**src/rtl/ddma_rx.sv**
```systemverilog
// Receive-side DMA engine: unpacks one router packet and writes its
// payload flits to memory as little-endian word pairs.
module ddma_rx #(
  parameter int FLIT_WIDTH       = 16,
  parameter int MEMORY_BUS_WIDTH = 32
) (
  input  logic                        clock,
  input  logic                        reset,
  input  logic                        rx,
  input  logic [FLIT_WIDTH-1:0]       data_i,
  output logic                        credit_o,
  input  logic                        cmd_in,
  input  logic [MEMORY_BUS_WIDTH-1:0] addr_in,
  input  logic [MEMORY_BUS_WIDTH-1:0] nbytes_in,
  output logic [1:0]                  status_out,
  output logic                        irq_out,
  output logic                        mem_enable_out,
  output logic [3:0]                  mem_wb_out,
  output logic [MEMORY_BUS_WIDTH-1:0] mem_addr_out,
  output logic [MEMORY_BUS_WIDTH-1:0] mem_data_out
);

  localparam int FW = FLIT_WIDTH;
  localparam int MW = MEMORY_BUS_WIDTH;

  typedef enum logic [2:0] {
    S_IDLE,
    S_HDR,
    S_SIZE,
    S_RECV,
    S_FLUSH,
    S_DONE
  } state_t;

  state_t        state;
  logic [MW-1:0] addr_q;
  logic [MW-1:0] cap_q;
  logic [MW-1:0] idx_q;
  logic [FW-1:0] rem_q;
  logic [FW-1:0] low_q;
  logic          pend_q;
  logic          ovf_q;

  logic          accept;
  logic          in_cap;
  logic          last;
  logic          pend_nx;

  assign credit_o = (state == S_HDR) ||
                    (state == S_SIZE) ||
                    (state == S_RECV);
  assign irq_out  = (state == S_DONE);
  assign accept   = rx && credit_o;
  assign in_cap   = idx_q < cap_q;
  assign last     = rem_q == FW'(1);

  always_comb begin
    status_out = 2'd1;
    unique case (1'b1)
      state == S_IDLE: status_out = 2'd0;
      state == S_DONE: status_out = ovf_q ? 2'd3 : 2'd2;
      default:         status_out = 2'd1;
    endcase
  end

  // Pending-half flag as it will stand after the current payload flit
  always_comb begin
    pend_nx = pend_q;
    if (in_cap) pend_nx = ~idx_q[0];
  end

  always_ff @(posedge clock or negedge reset) begin
    if (!reset) begin
      state          <= S_IDLE;
      addr_q         <= '0;
      cap_q          <= '0;
      idx_q          <= '0;
      rem_q          <= '0;
      low_q          <= '0;
      pend_q         <= 1'b0;
      ovf_q          <= 1'b0;
      mem_enable_out <= 1'b0;
      mem_wb_out     <= '0;
      mem_addr_out   <= '0;
      mem_data_out   <= '0;
    end else begin
      mem_enable_out <= 1'b0;
      mem_wb_out     <= '0;
      unique case (state)
        S_IDLE: begin
          if (cmd_in) begin
            addr_q <= addr_in;
            cap_q  <= {1'b0, nbytes_in[MW-1:1]};
            idx_q  <= '0;
            rem_q  <= '0;
            pend_q <= 1'b0;
            ovf_q  <= 1'b0;
            state  <= S_HDR;
          end
        end
        S_HDR: begin
          if (accept) state <= S_SIZE;
        end
        S_SIZE: begin
          if (accept) begin
            rem_q <= data_i;
            state <= (data_i == '0) ? S_DONE : S_RECV;
          end
        end
        S_RECV: begin
          if (accept) begin
            rem_q <= rem_q - FW'(1);
            idx_q <= idx_q + MW'(1);
            pend_q <= pend_nx;
            if (!in_cap) begin
              ovf_q <= 1'b1;
            end else if (!idx_q[0]) begin
              low_q <= data_i;
            end else begin
              mem_enable_out <= 1'b1;
              mem_wb_out     <= 4'b1111;
              mem_addr_out   <= addr_q;
              mem_data_out   <= {data_i, low_q};
              addr_q         <= addr_q + MW'(4);
            end
            if (last) state <= pend_nx ? S_FLUSH : S_DONE;
          end
        end
        S_FLUSH: begin
          mem_enable_out <= 1'b1;
          mem_wb_out     <= 4'b0011;
          mem_addr_out   <= addr_q;
          mem_data_out   <= {{FW{1'b0}}, low_q};
          addr_q         <= addr_q + MW'(4);
          pend_q         <= 1'b0;
          state          <= S_DONE;
        end
        S_DONE: begin
          if (!cmd_in) begin
            ovf_q  <= 1'b0;
            pend_q <= 1'b0;
            state  <= S_IDLE;
          end
        end
        default: state <= S_IDLE;
      endcase
    end
  end

endmodule

```
**config.mk**
```make
export PLATFORM = ihp-sg13g2
export DESIGN_NAME = ddma_rx
export DESIGN_NICKNAME = d
export VERILOG_FILES = /design/src/rtl/ddma_rx.sv
export SDC_FILE = /design/constraint.sdc
export NUM_CORES = 1
export LEC_CHECK = 0
export BUFFER_PORTS_ARGS = -buffer_cell sg13g2_buf_2
export CAP_MARGIN = 10
export CORE_AREA = 25 25 247 272
export CTS_CLUSTER_SIZE = 6
export DETAILED_ROUTE_END_ITERATION = 6
export DIE_AREA = 0 0 272 297
export GPL_TIMING_DRIVEN = 0
export PLACE_DENSITY = 0.6
export SKIP_LAST_GASP = 1
export SYNTH_ARGS = -nofsm -noshare
export SYNTH_HDL_FRONTEND = slang
export SYNTH_SLANG_ARGS = --single-unit
export TNS_END_PERCENT = 100
```
**constraint.sdc**
```tcl
create_clock -name clock -period 3.8 [get_ports clock]
set_clock_uncertainty 0.15 [all_clocks]
set_input_delay 0.19 -clock clock [delete_from_list [all_inputs] [get_ports clock]]
set_output_delay 0.19 -clock clock [all_outputs]
set_load 0.005 [all_outputs]
```
== After elaboration in Yosys (flattened, before gate mapping) ==
Cells that the tools add are included.
Word-level totals
  flip-flop bits (word level): 201
  input port bits: 84
  logic and storage cells: 99
Cells by class
  $add $sub $neg: 3
  magnitude comparators: 1
  equality and inequality tests: 15
  multiplexer cells: 47
  bitwise logic cells: 1
  reductions and logical operators: 20
Operators with widths (number)
  32-bit two-way mux: 12
  32-bit case mux with 2 select lines: 3
  32-bit case mux with 3 select lines: 1
  16-bit two-way mux: 3
  16-bit case mux with 3 select lines: 1
  32-bit by 1-bit adder with 32-bit output (second input constant): 1
  32-bit by 3-bit adder with 32-bit output (second input constant): 1
  32-bit by 31-bit < comparator with 1-bit output: 1
  3-bit two-way mux: 7
  2-bit inequality test (second input constant): 9
  3-bit case mux with 6 select lines: 1
  16-bit by 1-bit equality test with 1-bit output (second input constant): 1
  16-bit logical NOT: 1
  4-bit AND reduction: 4
  16-bit by 1-bit subtractor with 16-bit output (second input constant): 1
  4-bit two-way mux: 3
  1-bit two-way mux: 11
  5-bit AND reduction: 2
  3-bit nonzero test: 3
  4-bit case mux with 2 select lines: 1
  3-bit by 2-bit equality test with 1-bit output (second input constant): 2
  3-bit equality test (second input constant): 2
  6-bit AND reduction: 1
  1-bit case mux with 4 select lines: 1
  other kinds (12): 14

== Longest topological paths before layout ==
Gate-level depths: netlist (run 1).
  depth in word-level cells: 6
  gate-level depth with buffers: 13

== Worst setup path after synthesis (run 1) ==
Ideal clock, no wire load.
  path kind: reg-to-reg
  start: register addr_q[2]
  end: register addr_q[31]
  library setup time: 0.127 ns
  arrival time: 1.612 ns
  setup slack: 1.912 ns
  stages on the path, launching flop included: 12
  buffers on the path: 3
  period minus slack after synthesis: 1.888 ns
  cell sequence: dfrbpq_1 -> buf_16 -> and3_2 -> buf_8 -> and4_1 -> buf_8 -> and4_1 -> and4_2 -> nand4_1 -> or3_1 -> o21ai_1 -> a22oi_1
Between the ends
  longest elaborated chain between the ends: 5
Ends and longest elaborated chain
  from (decl): line 36  | logic [MW-1:0] addr_q;
  from (signal assigned): line 92  | addr_q <= addr_in;
  from (signal assigned): line 124  | addr_q <= addr_q + MW'(4);
  from (signal assigned): line 134  | addr_q <= addr_q + MW'(4);
  32-bit by 3-bit adder with 32-bit output *: line 124, 134
  32-bit two-way mux: line 117  | end else if (!idx_q[0]) begin
  32-bit two-way mux: line 115  | if (!in_cap) begin
  32-bit two-way mux: line 111  | if (accept) begin
  32-bit case mux with 3 select lines *: line 89  | unique case (state)
Mark *: on every way between the ends. The rest lies on a longest branch, timed or not. The select of a mux whose other input is x is not followed.
A chain may end at the register's enable or synchronous reset.

== Worst setup path after layout (run 1) ==
  start: register idx_q[12]
  end: register low_q[15]
Between the ends
  longest elaborated chain between the ends: 2
Ends and longest elaborated chain
  from (decl): line 38  | logic [MW-1:0] idx_q;
  from (signal assigned): line 113  | idx_q <= idx_q + MW'(1);
  32-bit by 31-bit < comparator with 1-bit output: line 54  | assign in_cap = idx_q < cap_q;
  4-bit AND reduction (no line)
  to (signal assigned): line 118  | low_q <= data_i;
  to (decl): line 40  | logic [FW-1:0] low_q;
No other way between the ends.

==> impl_metrics.ini, run 1 <==
[finish]
final_common_cell = dfrbpq_1
layout-drive-gt1-share_pct = 17.3
antennaDiodeCount = 0
layout_common_cells = dfrbpq_1 (198), buf_2 (174), o21ai_1 (165), buf_1 (138), mux2_1 (88)
synthToLayoutAreaGrowth_pct = 26.1
nNetsFinal = 1530
fill_cells = 3147

[grt]
grt-ovfl-total = 0
grt_pass1_vias = 9405
grt_usage_pct = 7.33
grt_max_degree = 17
grt_pass1_wl_mm = 68.6
antenna_found_initial = 0

[timing]
relSlewSlack_pct = 80.2
finalHoldViolCount = 0
setup_violations = 0
setup_tns_ns = 0
fmax_ghz = 0.385
worst_pin_slew_ns = 0.498
period_share_pct = 68.4
maxSlewViolCount = 0
drv_fanout = 1
rsz0062_at_grt = false
setup_ws_ns = 1.20
finalCriticalPeriod_ns = 2.60

[route]
drc = 0
wl_mm = 45.0
drtIter0Drc = 529
routed_via_density = 6.26
wl_per_cell_microns = 31.0
dr.pass1.iters = 4
vias = 9081
antenna_left = 0

[worst_setup_path]
reg2reg_from = idx_q[12]
critPathArrivalTime_ns = 2.71
reg2reg_slack_ns = 1.20
slowest_stage = buf_1
cp_top_family = buffers and inverters
start_kind = flip-flop
path_max_fanout = 8
end_kind = flip-flop
crit_buf_inv = 6
slowest_delay_ns = 0.25
critPathRequiredTime_ns = 3.91
critPathLaunch = idx_q[12]
path_class = reg -> reg
crit_chain = buf_4 > buf_1 > xor2_1 > nor4_2 > nand4_1 > a221oi_1 > o21ai_1 > nand2b_1 > buf_2 > nand3b_1 > buf_4 > buf_8 > buf_1 > mux2_1

[synthesis]
netlist_area_sq_mm = 0.0187
synth_seq_cells = 198
ys_types = 35
synth_fp_nets = 1159
yosys_warnings = 1
yosys_most_used_dff = dfrbpq_1
synth_top_area_share_pct = 51.9
syn_avg_cell_area_sq_um = 17.4
ys_seq_area_share_pct = 51.9
synth_cells = 1075
yosysTopAreaCell = dfrbpq_1
synthTopCellsByArea = dfrbpq_1 (52%), mux2_1 (8.5%), o21ai_1 (8.0%), nand2_1 (2.7%), a22oi_1 (2.7%)

[placed_design]
place.gp.congestion = 0.522
dpl_worst_slack_ns = 1.14
dp_hpwl_mm = 34.5
port_buffers = 155

[floorplanning]
boundaryPins = 157
die_x_microns = 272
coreArea_sq_mm = 0.0535
die_area_sq_mm = 0.0808
num_rows = 64
n_tap_cell = 0
die_h_microns = 297
initial_core_util_pct = 34.9

[pwr]
leakagePower_nw = 2040
peakVddDrop_mv = 4.12
p_per_area_mw_per_mm2 = 373

[clock_network]
cts_tree = done
clockBufferDepth = 3
cts_resized = 0
clk_latency_ns = 0.38
path_clk_slew_ns = 0.03
cts_root_buf = buf_8
clock_sinks = 198
cts_made_buffers = 49
cts.htree.levels = 5
postCtsSetupBuffers = 0

[outcome]
status = finished, violations left
violations = fanout limit

[worst_hold_path]
hold_path_class = in -> async

[job]
max_cap_viol_count = 0
-- flip-flops by register name, indices dropped and copies added (netlist names) --
signal	count
mem_wb_out	2
state	3
addr_q	32
low_q	16
ovf_q	1
mem_addr_out	32
mem_data_out	32
cap_q	31
idx_q	32
pend_q	1
rem_q	16
-- worst paths after layout --
kind,end,cells after the start
setup / recovery,low_q[15],14
hold / removal,mem_addr_out[5],2
setup reg to reg,low_q[15],14
hold reg to reg,ovf_q,2
max in group asynchronous,addr_q[26],6
min in group clock,addr_q[4],4
-- report_power, final --
group          switching (mW)  internal, mW  total, mW
clock                   0.657          1.26       1.91
combinational            1.36          1.24       2.60
sequential              0.326          3.96       4.29
-- timing repair --
| action | in CTS | in global routing |
|---|---|---|
| endpoints found under the hold margin | 113 | 0 |
| hold buffers | 81 | 0 |
| endpoints found under the setup margin | 0 | 0 |
-- metrics by stage --
stage / util, % / total power, mW / cells / instance area [sq um] / hold slack, ns
after floorplan: - / 5.85 / 1075 / 18700 / 0.109
after global placement: 37.5 / 6.71 / 1230 / 20100 / 0.120
after detailed placement: 38.7 / 6.86 / 1314 / 20700 / 0.127
after CTS: 44.0 / 8.85 / 1450 / 23600 / 0.0299
after global routing: 44.0 / 9.29 / 1450 / 23600 / 0.0666
final: 44.0 / 8.80 / 1450 / 23600 / 0.0404
-- routing by layer --
layer | up-vias | global-route usage, % | share of wire, % | wire (microns)
Metal5 | - | 0 | 0 | 0
Metal4 | 0 | 0.116 | 2.8 | 1250
Metal3 | 208 | 11.4 | 43 | 19300
Metal2 | 4206 | 18.5 | 54 | 24400
Metal1 | 4667 | - | - | -
-- logic make-up after synthesis --
family                 synth area share [%]
AND/OR/NAND/NOR                        15.6
multiplexers                           8.55
XOR/XNOR                               1.86
flip-flops                             51.9
AO/OA/AOI/OAI                          14.5
buffers and inverters                  7.61
-- synth_stat cells, types with 8 or more instances --
| library cell | count |
|---|---|
| buf_2 | 19 |
| nand2b_1 | 32 |
| nor2b_1 | 27 |
| xnor2_1 | 14 |
| a22oi_1 | 46 |
| nor2_1 | 46 |
| or2_1 | 8 |
| nand2_1 | 69 |
| xor2_1 | 10 |
| nand3_1 | 38 |
| and2_1 | 15 |
| buf_4 | 8 |
| a21oi_1 | 35 |
| and4_1 | 12 |
| inv_1 | 76 |
| buf_8 | 12 |
| mux2_1 | 88 |
| buf_1 | 54 |
| a221oi_1 | 11 |
| nor4_1 | 13 |
| nand4_1 | 26 |
| a21o_1 | 18 |
| nor3_1 | 17 |
| dfrbpq_1 | 198 |
| o21ai_1 | 165 |
-- final cells by class --
type                    instances  area [sq um]  share of cell area [%]
multi-input cells             707          7560                    32.1
clock inverters                 6          32.7                   0.139
flip-flops and latches        198          9700                    41.2
plain buffers                  94          1010                    4.28
clock buffers                  49          1500                    6.38
inverters                      76           414                    1.76
repair buffers                320          3340                    14.2
(Power assumes the default switching activity.)
==> run 2, diff against run 1 <==
- clock period: 3.8 -> 2.5 ns (I/O delays scaled with it)
==> run 2 against run 1 <==
The flow still finishes with violations (fanout limit). Count of clock-buffer cells in the layout did not move. Critical path depth rose by 1. Via count barely moved. Clock power rose by 52%. First-iteration DRC count rose by 4.7%. Non-clock buffer count rose by 3. Worst setup slack got worse by 1.0 ns. Total power rose by 52%. Core utilization rose by 0.14 points. Flip-flop and latch count did not move. Fmax rose by 12%. Largest power group unchanged.
==> impl_metrics.ini, run 2 (synthesis results as in run 1) <==
[finish]
final_common_cell = dfrbpq_1
post-route-util_pct = 44.2
synthToLayoutAreaGrowth_pct = 26.5
nNetsFinal = 1533
fin_cells = 1453
antennaDiodeCount = 0
layout_common_cells = dfrbpq_1 (198), buf_2 (185), o21ai_1 (165), buf_1 (127), mux2_1 (88)
layout-drive-gt1-share_pct = 18.3

[clock_network]
cts_tree = done
cts.htree.levels = 5
clk_latency_ns = 0.38
clockBufferDepth = 3
path_clk_slew_ns = 0.03
clock_sinks = 198
cts_made_buffers = 49
cts_root_buf = buf_8

[worst_setup_path]
r2r-end = low_q[15]
path_max_fanout = 8
critPathRequiredTime_ns = 2.60
start_kind = flip-flop
reg2reg_from = idx_q[13]
critPathArrivalTime_ns = 2.42
reg2reg_slack_ns = 0.18
end_kind = flip-flop
ff2ff_path_depth = 15
path_class = reg -> reg

[placed_design]
dp_hpwl_mm = 34.5
dp_cells = 1314
dpl_worst_slack_ns = -0.164
port_buffers = 155
place.gp.congestion = 0.522

[route]
routed_via_density = 6.25
wl_per_cell_microns = 31.0
drtIter0Drc = 554
dr.pass1.iters = 5
wl_mm = 45.1
metal3_length_mm = 19.4
wl_metal2_mm = 24.4
vias = 9076
drc = 0
dr_wl_metal4_mm = 1.26
antenna_left = 0

[worst_hold_path]
min_to = ovf_q
min_from = ovf_q
holdPathStages = 2
hold_path_class = reg -> reg

[timing]
finalCriticalPeriod_ns = 2.32
fmax_ghz = 0.432
rsz0062_at_grt = true
drv_fanout = 1
maxSlewViolCount = 0
worst_pin_slew_ns = 0.493
period_share_pct = 92.7
setup_violations = 0
setup_ws_ns = 0.184
relSlewSlack_pct = 80.3
finalHoldViolCount = 0

[floorplanning]
coreArea_sq_mm = 0.0535
die_x_microns = 272
boundaryPins = 157
n_tap_cell = 0
die_area_sq_mm = 0.0808
num_rows = 64
die_h_microns = 297
initial_core_util_pct = 34.9

[pwr]
peakVddDrop_mv = 6.26
leakagePower_nw = 2040
p_per_area_mw_per_mm2 = 567

[grt]
grt_pass1_vias = 9414
grt_usage_pct = 7.33
grt-ovfl-total = 0
grt_max_degree = 17
grt_pass1_wl_mm = 68.6
antenna_found_initial = 0

[outcome]
status = finished, violations left
violations = fanout limit

[job]
max_cap_viol_count = 0
[run 2: critical path: stages, from the launching register on]
cell and delay, ns:
dfrbpq_1 0.18, buf_8 0.07, buf_2 0.11, xor2_1 0.12
nor4_2 0.20, nand4_1 0.15, a221oi_1 0.17, o21ai_1 0.11
buf_4 0.10, nand2b_1 0.04, buf_2 0.12, nand3b_1 0.10
buf_4 0.16, buf_8 0.10, buf_4 0.13, mux2_1 0.18
[run 2: final cells by class]
class / count / area, sq um
Buffer: 94 / 1010
Clock buffer: 49 / 1500
Clock inverter: 6 / 32.7
Fill cell: 3147 / 29900
Inverter: 76 / 414
Multi-Input combinational cell: 707 / 7570
Sequential cell: 198 / 9700
Timing Repair Buffer: 323 / 3400
[run 2: worst max path at each step]
| stage | from | end | cells after the start |
|---|---|---|---|
| after global routing | idx_q[12] | mem_data_out[15] | 16 |
| after global placement | reset | mem_data_out[4] | 1 |
| after CTS | idx_q[12] | low_q[12] | 15 |
| after floorplan | addr_q[2] | addr_q[31] | 11 |
| final | idx_q[13] | low_q[15] | 15 |
| after detailed placement | idx_q[12] | low_q[12] | 14 |
[run 2: stage by stage]
stage / total power [mW] / hold WS [ns] / setup TNS (ns) / instance area [sq um]
detailed placement: 10.4 / 0.127 / -1.99 / 20700
global route: 14.1 / 0.0999 / -0.0178 / 23600
finish: 13.4 / 0.136 / 0 / 23600
floorplan: 8.89 / 0.0706 / 0 / 18700
global placement: 10.2 / 0.120 / -94.71 / 20100
CTS: 13.4 / 0.0920 / 0 / 23600
[run 2: per-layer routing]
layer   global-route usage [%]  vias up  share of wire [%]
Metal4                   0.116        0                2.8
Metal2                    18.5     4220                 54
Metal3                    11.4      182                 43
Metal1                       -     4674                  -
Metal5                       0        -                  0
[run 2: timing repair]
item | in CTS | in global routing
endpoints found under the hold margin | 118 | 0
setup buffers | 1 | 1
gates resized for setup | 2 | 13
setup endpoints to repair | 39 | 69
hold buffers | 82 | 0
pin swaps | 1 | 2
[run 2: power by group]
part	internal (mW)	switching, mW
clock	1.91	0.998
sequential	6.02	0.494
combinational	1.90	2.07
==> run 3, diff against run 2 <==
- clock period: 2.5 -> 2.17 ns (I/O delays scaled with it)
==> run 3 against run 2 <==
The run still ends with fanout limit unresolved. Via count up 1.2%. Routed wire length up 0.47%. Design area up 2.2%. Critical path depth down 2. Total power up 17%. Clock power up 15%. Critical path type unchanged. Critical endpoint is now addr_q[31]. Largest power group unchanged.
==> impl_metrics.ini, run 3 (synthesis results as in run 1) <==
[timing]
setup_violations = 0
period_share_pct = 96.0
drv_fanout = 1
finalHoldViolCount = 0
fmax_ghz = 0.480
relSlewSlack_pct = 85.3
whs_ns = 0.120
worst_pin_slew_ns = 0.368
setup_tns_ns = 0
rsz0062_at_grt = true
maxSlewViolCount = 0
finalCriticalPeriod_ns = 2.08

[floorplanning]
initial_core_util_pct = 34.9
coreArea_sq_mm = 0.0535
die_h_microns = 297
die_x_microns = 272
num_rows = 64
boundaryPins = 157
die_area_sq_mm = 0.0808
n_tap_cell = 0

[worst_setup_path]
crit_buf_inv = 5
crit_chain = buf_16 > buf_2 > and3_2 > buf_8 > and4_1 > buf_8 > and4_1 > and4_2 > nand4_1 > buf_4 > or3_1 > o21ai_1 > a22oi_1
start_kind = flip-flop
path_max_fanout = 8
path_class = reg -> reg
slowest_delay_ns = 0.21
cp_top_family = simple AND/OR/NAND/NOR gates
end_kind = flip-flop
slowest_stage = and4_2
critPathRequiredTime_ns = 2.28
critPathArrivalTime_ns = 2.19

[finish]
post-route-util_pct = 45.1
final_cell_area_sq_mm = 0.0242
nNetsFinal = 1543
final_common_cell = dfrbpq_1
layout_common_cells = dfrbpq_1 (196), buf_2 (177), o21ai_1 (165), buf_1 (121), mux2_1 (88)
antennaDiodeCount = 0
fin_cells = 1463
layout-drive-gt1-share_pct = 20.1
synthToLayoutAreaGrowth_pct = 29.3

[clock_network]
cts_root_buf = buf_8
cts_tree = done
clockBufferDepth = 3
clk_latency_ns = 0.38
cts_made_buffers = 49
path_clk_slew_ns = 0.03
cts.htree.levels = 5
clock_sinks = 198

[route]
dr.pass1.iters = 4
wl_per_cell_microns = 31.0
drc = 0
drtIter0Drc = 593
antenna_left = 0
routed_via_density = 6.28
wl_mm = 45.3
vias = 9188

[grt]
grt_pass1_vias = 9448
grt-ovfl-total = 0
grt_usage_pct = 7.34
grt_pass1_wl_mm = 68.7
grt_max_degree = 17
antenna_found_initial = 0

[outcome]
violations = fanout limit
status = finished, violations left

[placed_design]
dp_cells = 1314
place.gp.congestion = 0.522
dp_hpwl_mm = 34.5
placed_area_sq_mm = 0.0207
port_buffers = 155

[job]
max_cap_viol_count = 0

[pwr]
leakagePower_nw = 2020
p_per_area_mw_per_mm2 = 650
p_switching_mw = 4.15
seqPwrFrac_pct = 47.8
switching_share_pct = 26.4
pwr-share-comb_pct = 30.9
peakVddDrop_mv = 6.97
p_int_mw = 11.6
clkPwrFrac_pct = 21.3

[worst_hold_path]
hold_path_class = in -> reg
run 3: power groups by stage:
stage          clock network [mW]  registers (mW)  logic (mW)
2_1_floorplan                   0            7.39        2.85
3_3_place_gp                    0            7.56        4.20
3_5_place_dp                    0            7.55        4.47
4_1_cts                      3.40            7.52        4.69
5_1_grt                      3.55            7.64        5.40
6_report                     3.35            7.50        4.86
run 3: worst register-to-register path: cells and delay by family, from the launching register on:
family          cells  stage delay (ns)
flops               1             0.20
buf+inv             5             0.47
compound gates      2             0.17
simple gates        6             0.97
run 3: path summary, 6_finish.rpt:
| kind | from | slack, ns | cells after the start | endpoint |
|---|---|---|---|---|
| worst min-delay path | nbytes_in[23] | 0.12 | 4 | cap_q[22] |
| max in group asynchronous | reset | 0.42 | 7 | addr_q[26] |
| min in group asynchronous | reset | 0.32 | 3 | mem_addr_out[5] |
| worst max-delay path | addr_q[2] | 0.09 | 13 | addr_q[31] |
| worst min register to register | ovf_q | 0.14 | 2 | ovf_q |
| worst max register to register | addr_q[2] | 0.09 | 13 | addr_q[31] |
run 3: per-stage QoR:
stage | total power [mW] | worst slack, ns
finish | 15.7 | 0.0876
global route | 16.6 | -0.0222
CTS | 15.6 | 0.00525
detailed placement | 12.0 | -0.494
global placement | 11.8 | -0.886
floorplan | 10.2 | 0.282
run 3: routing by layer:
layer / global-route usage (%) / up-vias / wire length, microns
Metal5: 0 / - / 0
Metal4: 0.0632 / 0 / 1580
Metal3: 11.4 / 241 / 19400
Metal2: 18.5 / 4255 / 24400
Metal1: - / 4692 / -
run 3: final cells by class:
class                           count  area (sq um)
Multi-Input combinational cell    707          7630
Buffer                             91          1100
Clock inverter                      6          32.7
Fill cell                        3099         29400
Sequential cell                   198          9700
Inverter                           76           415
Clock buffer                       49          1500
Timing Repair Buffer              336          3780
run 3: timing repair:
action                                  CTS  global route
gates cloned                              0             0
endpoints found under the setup margin  107           101
pin swaps                                 5            15
resized for setup                        43            43
hold buffers                             82             0
hold endpoints to repair                120             0
setup buffers                             7            10
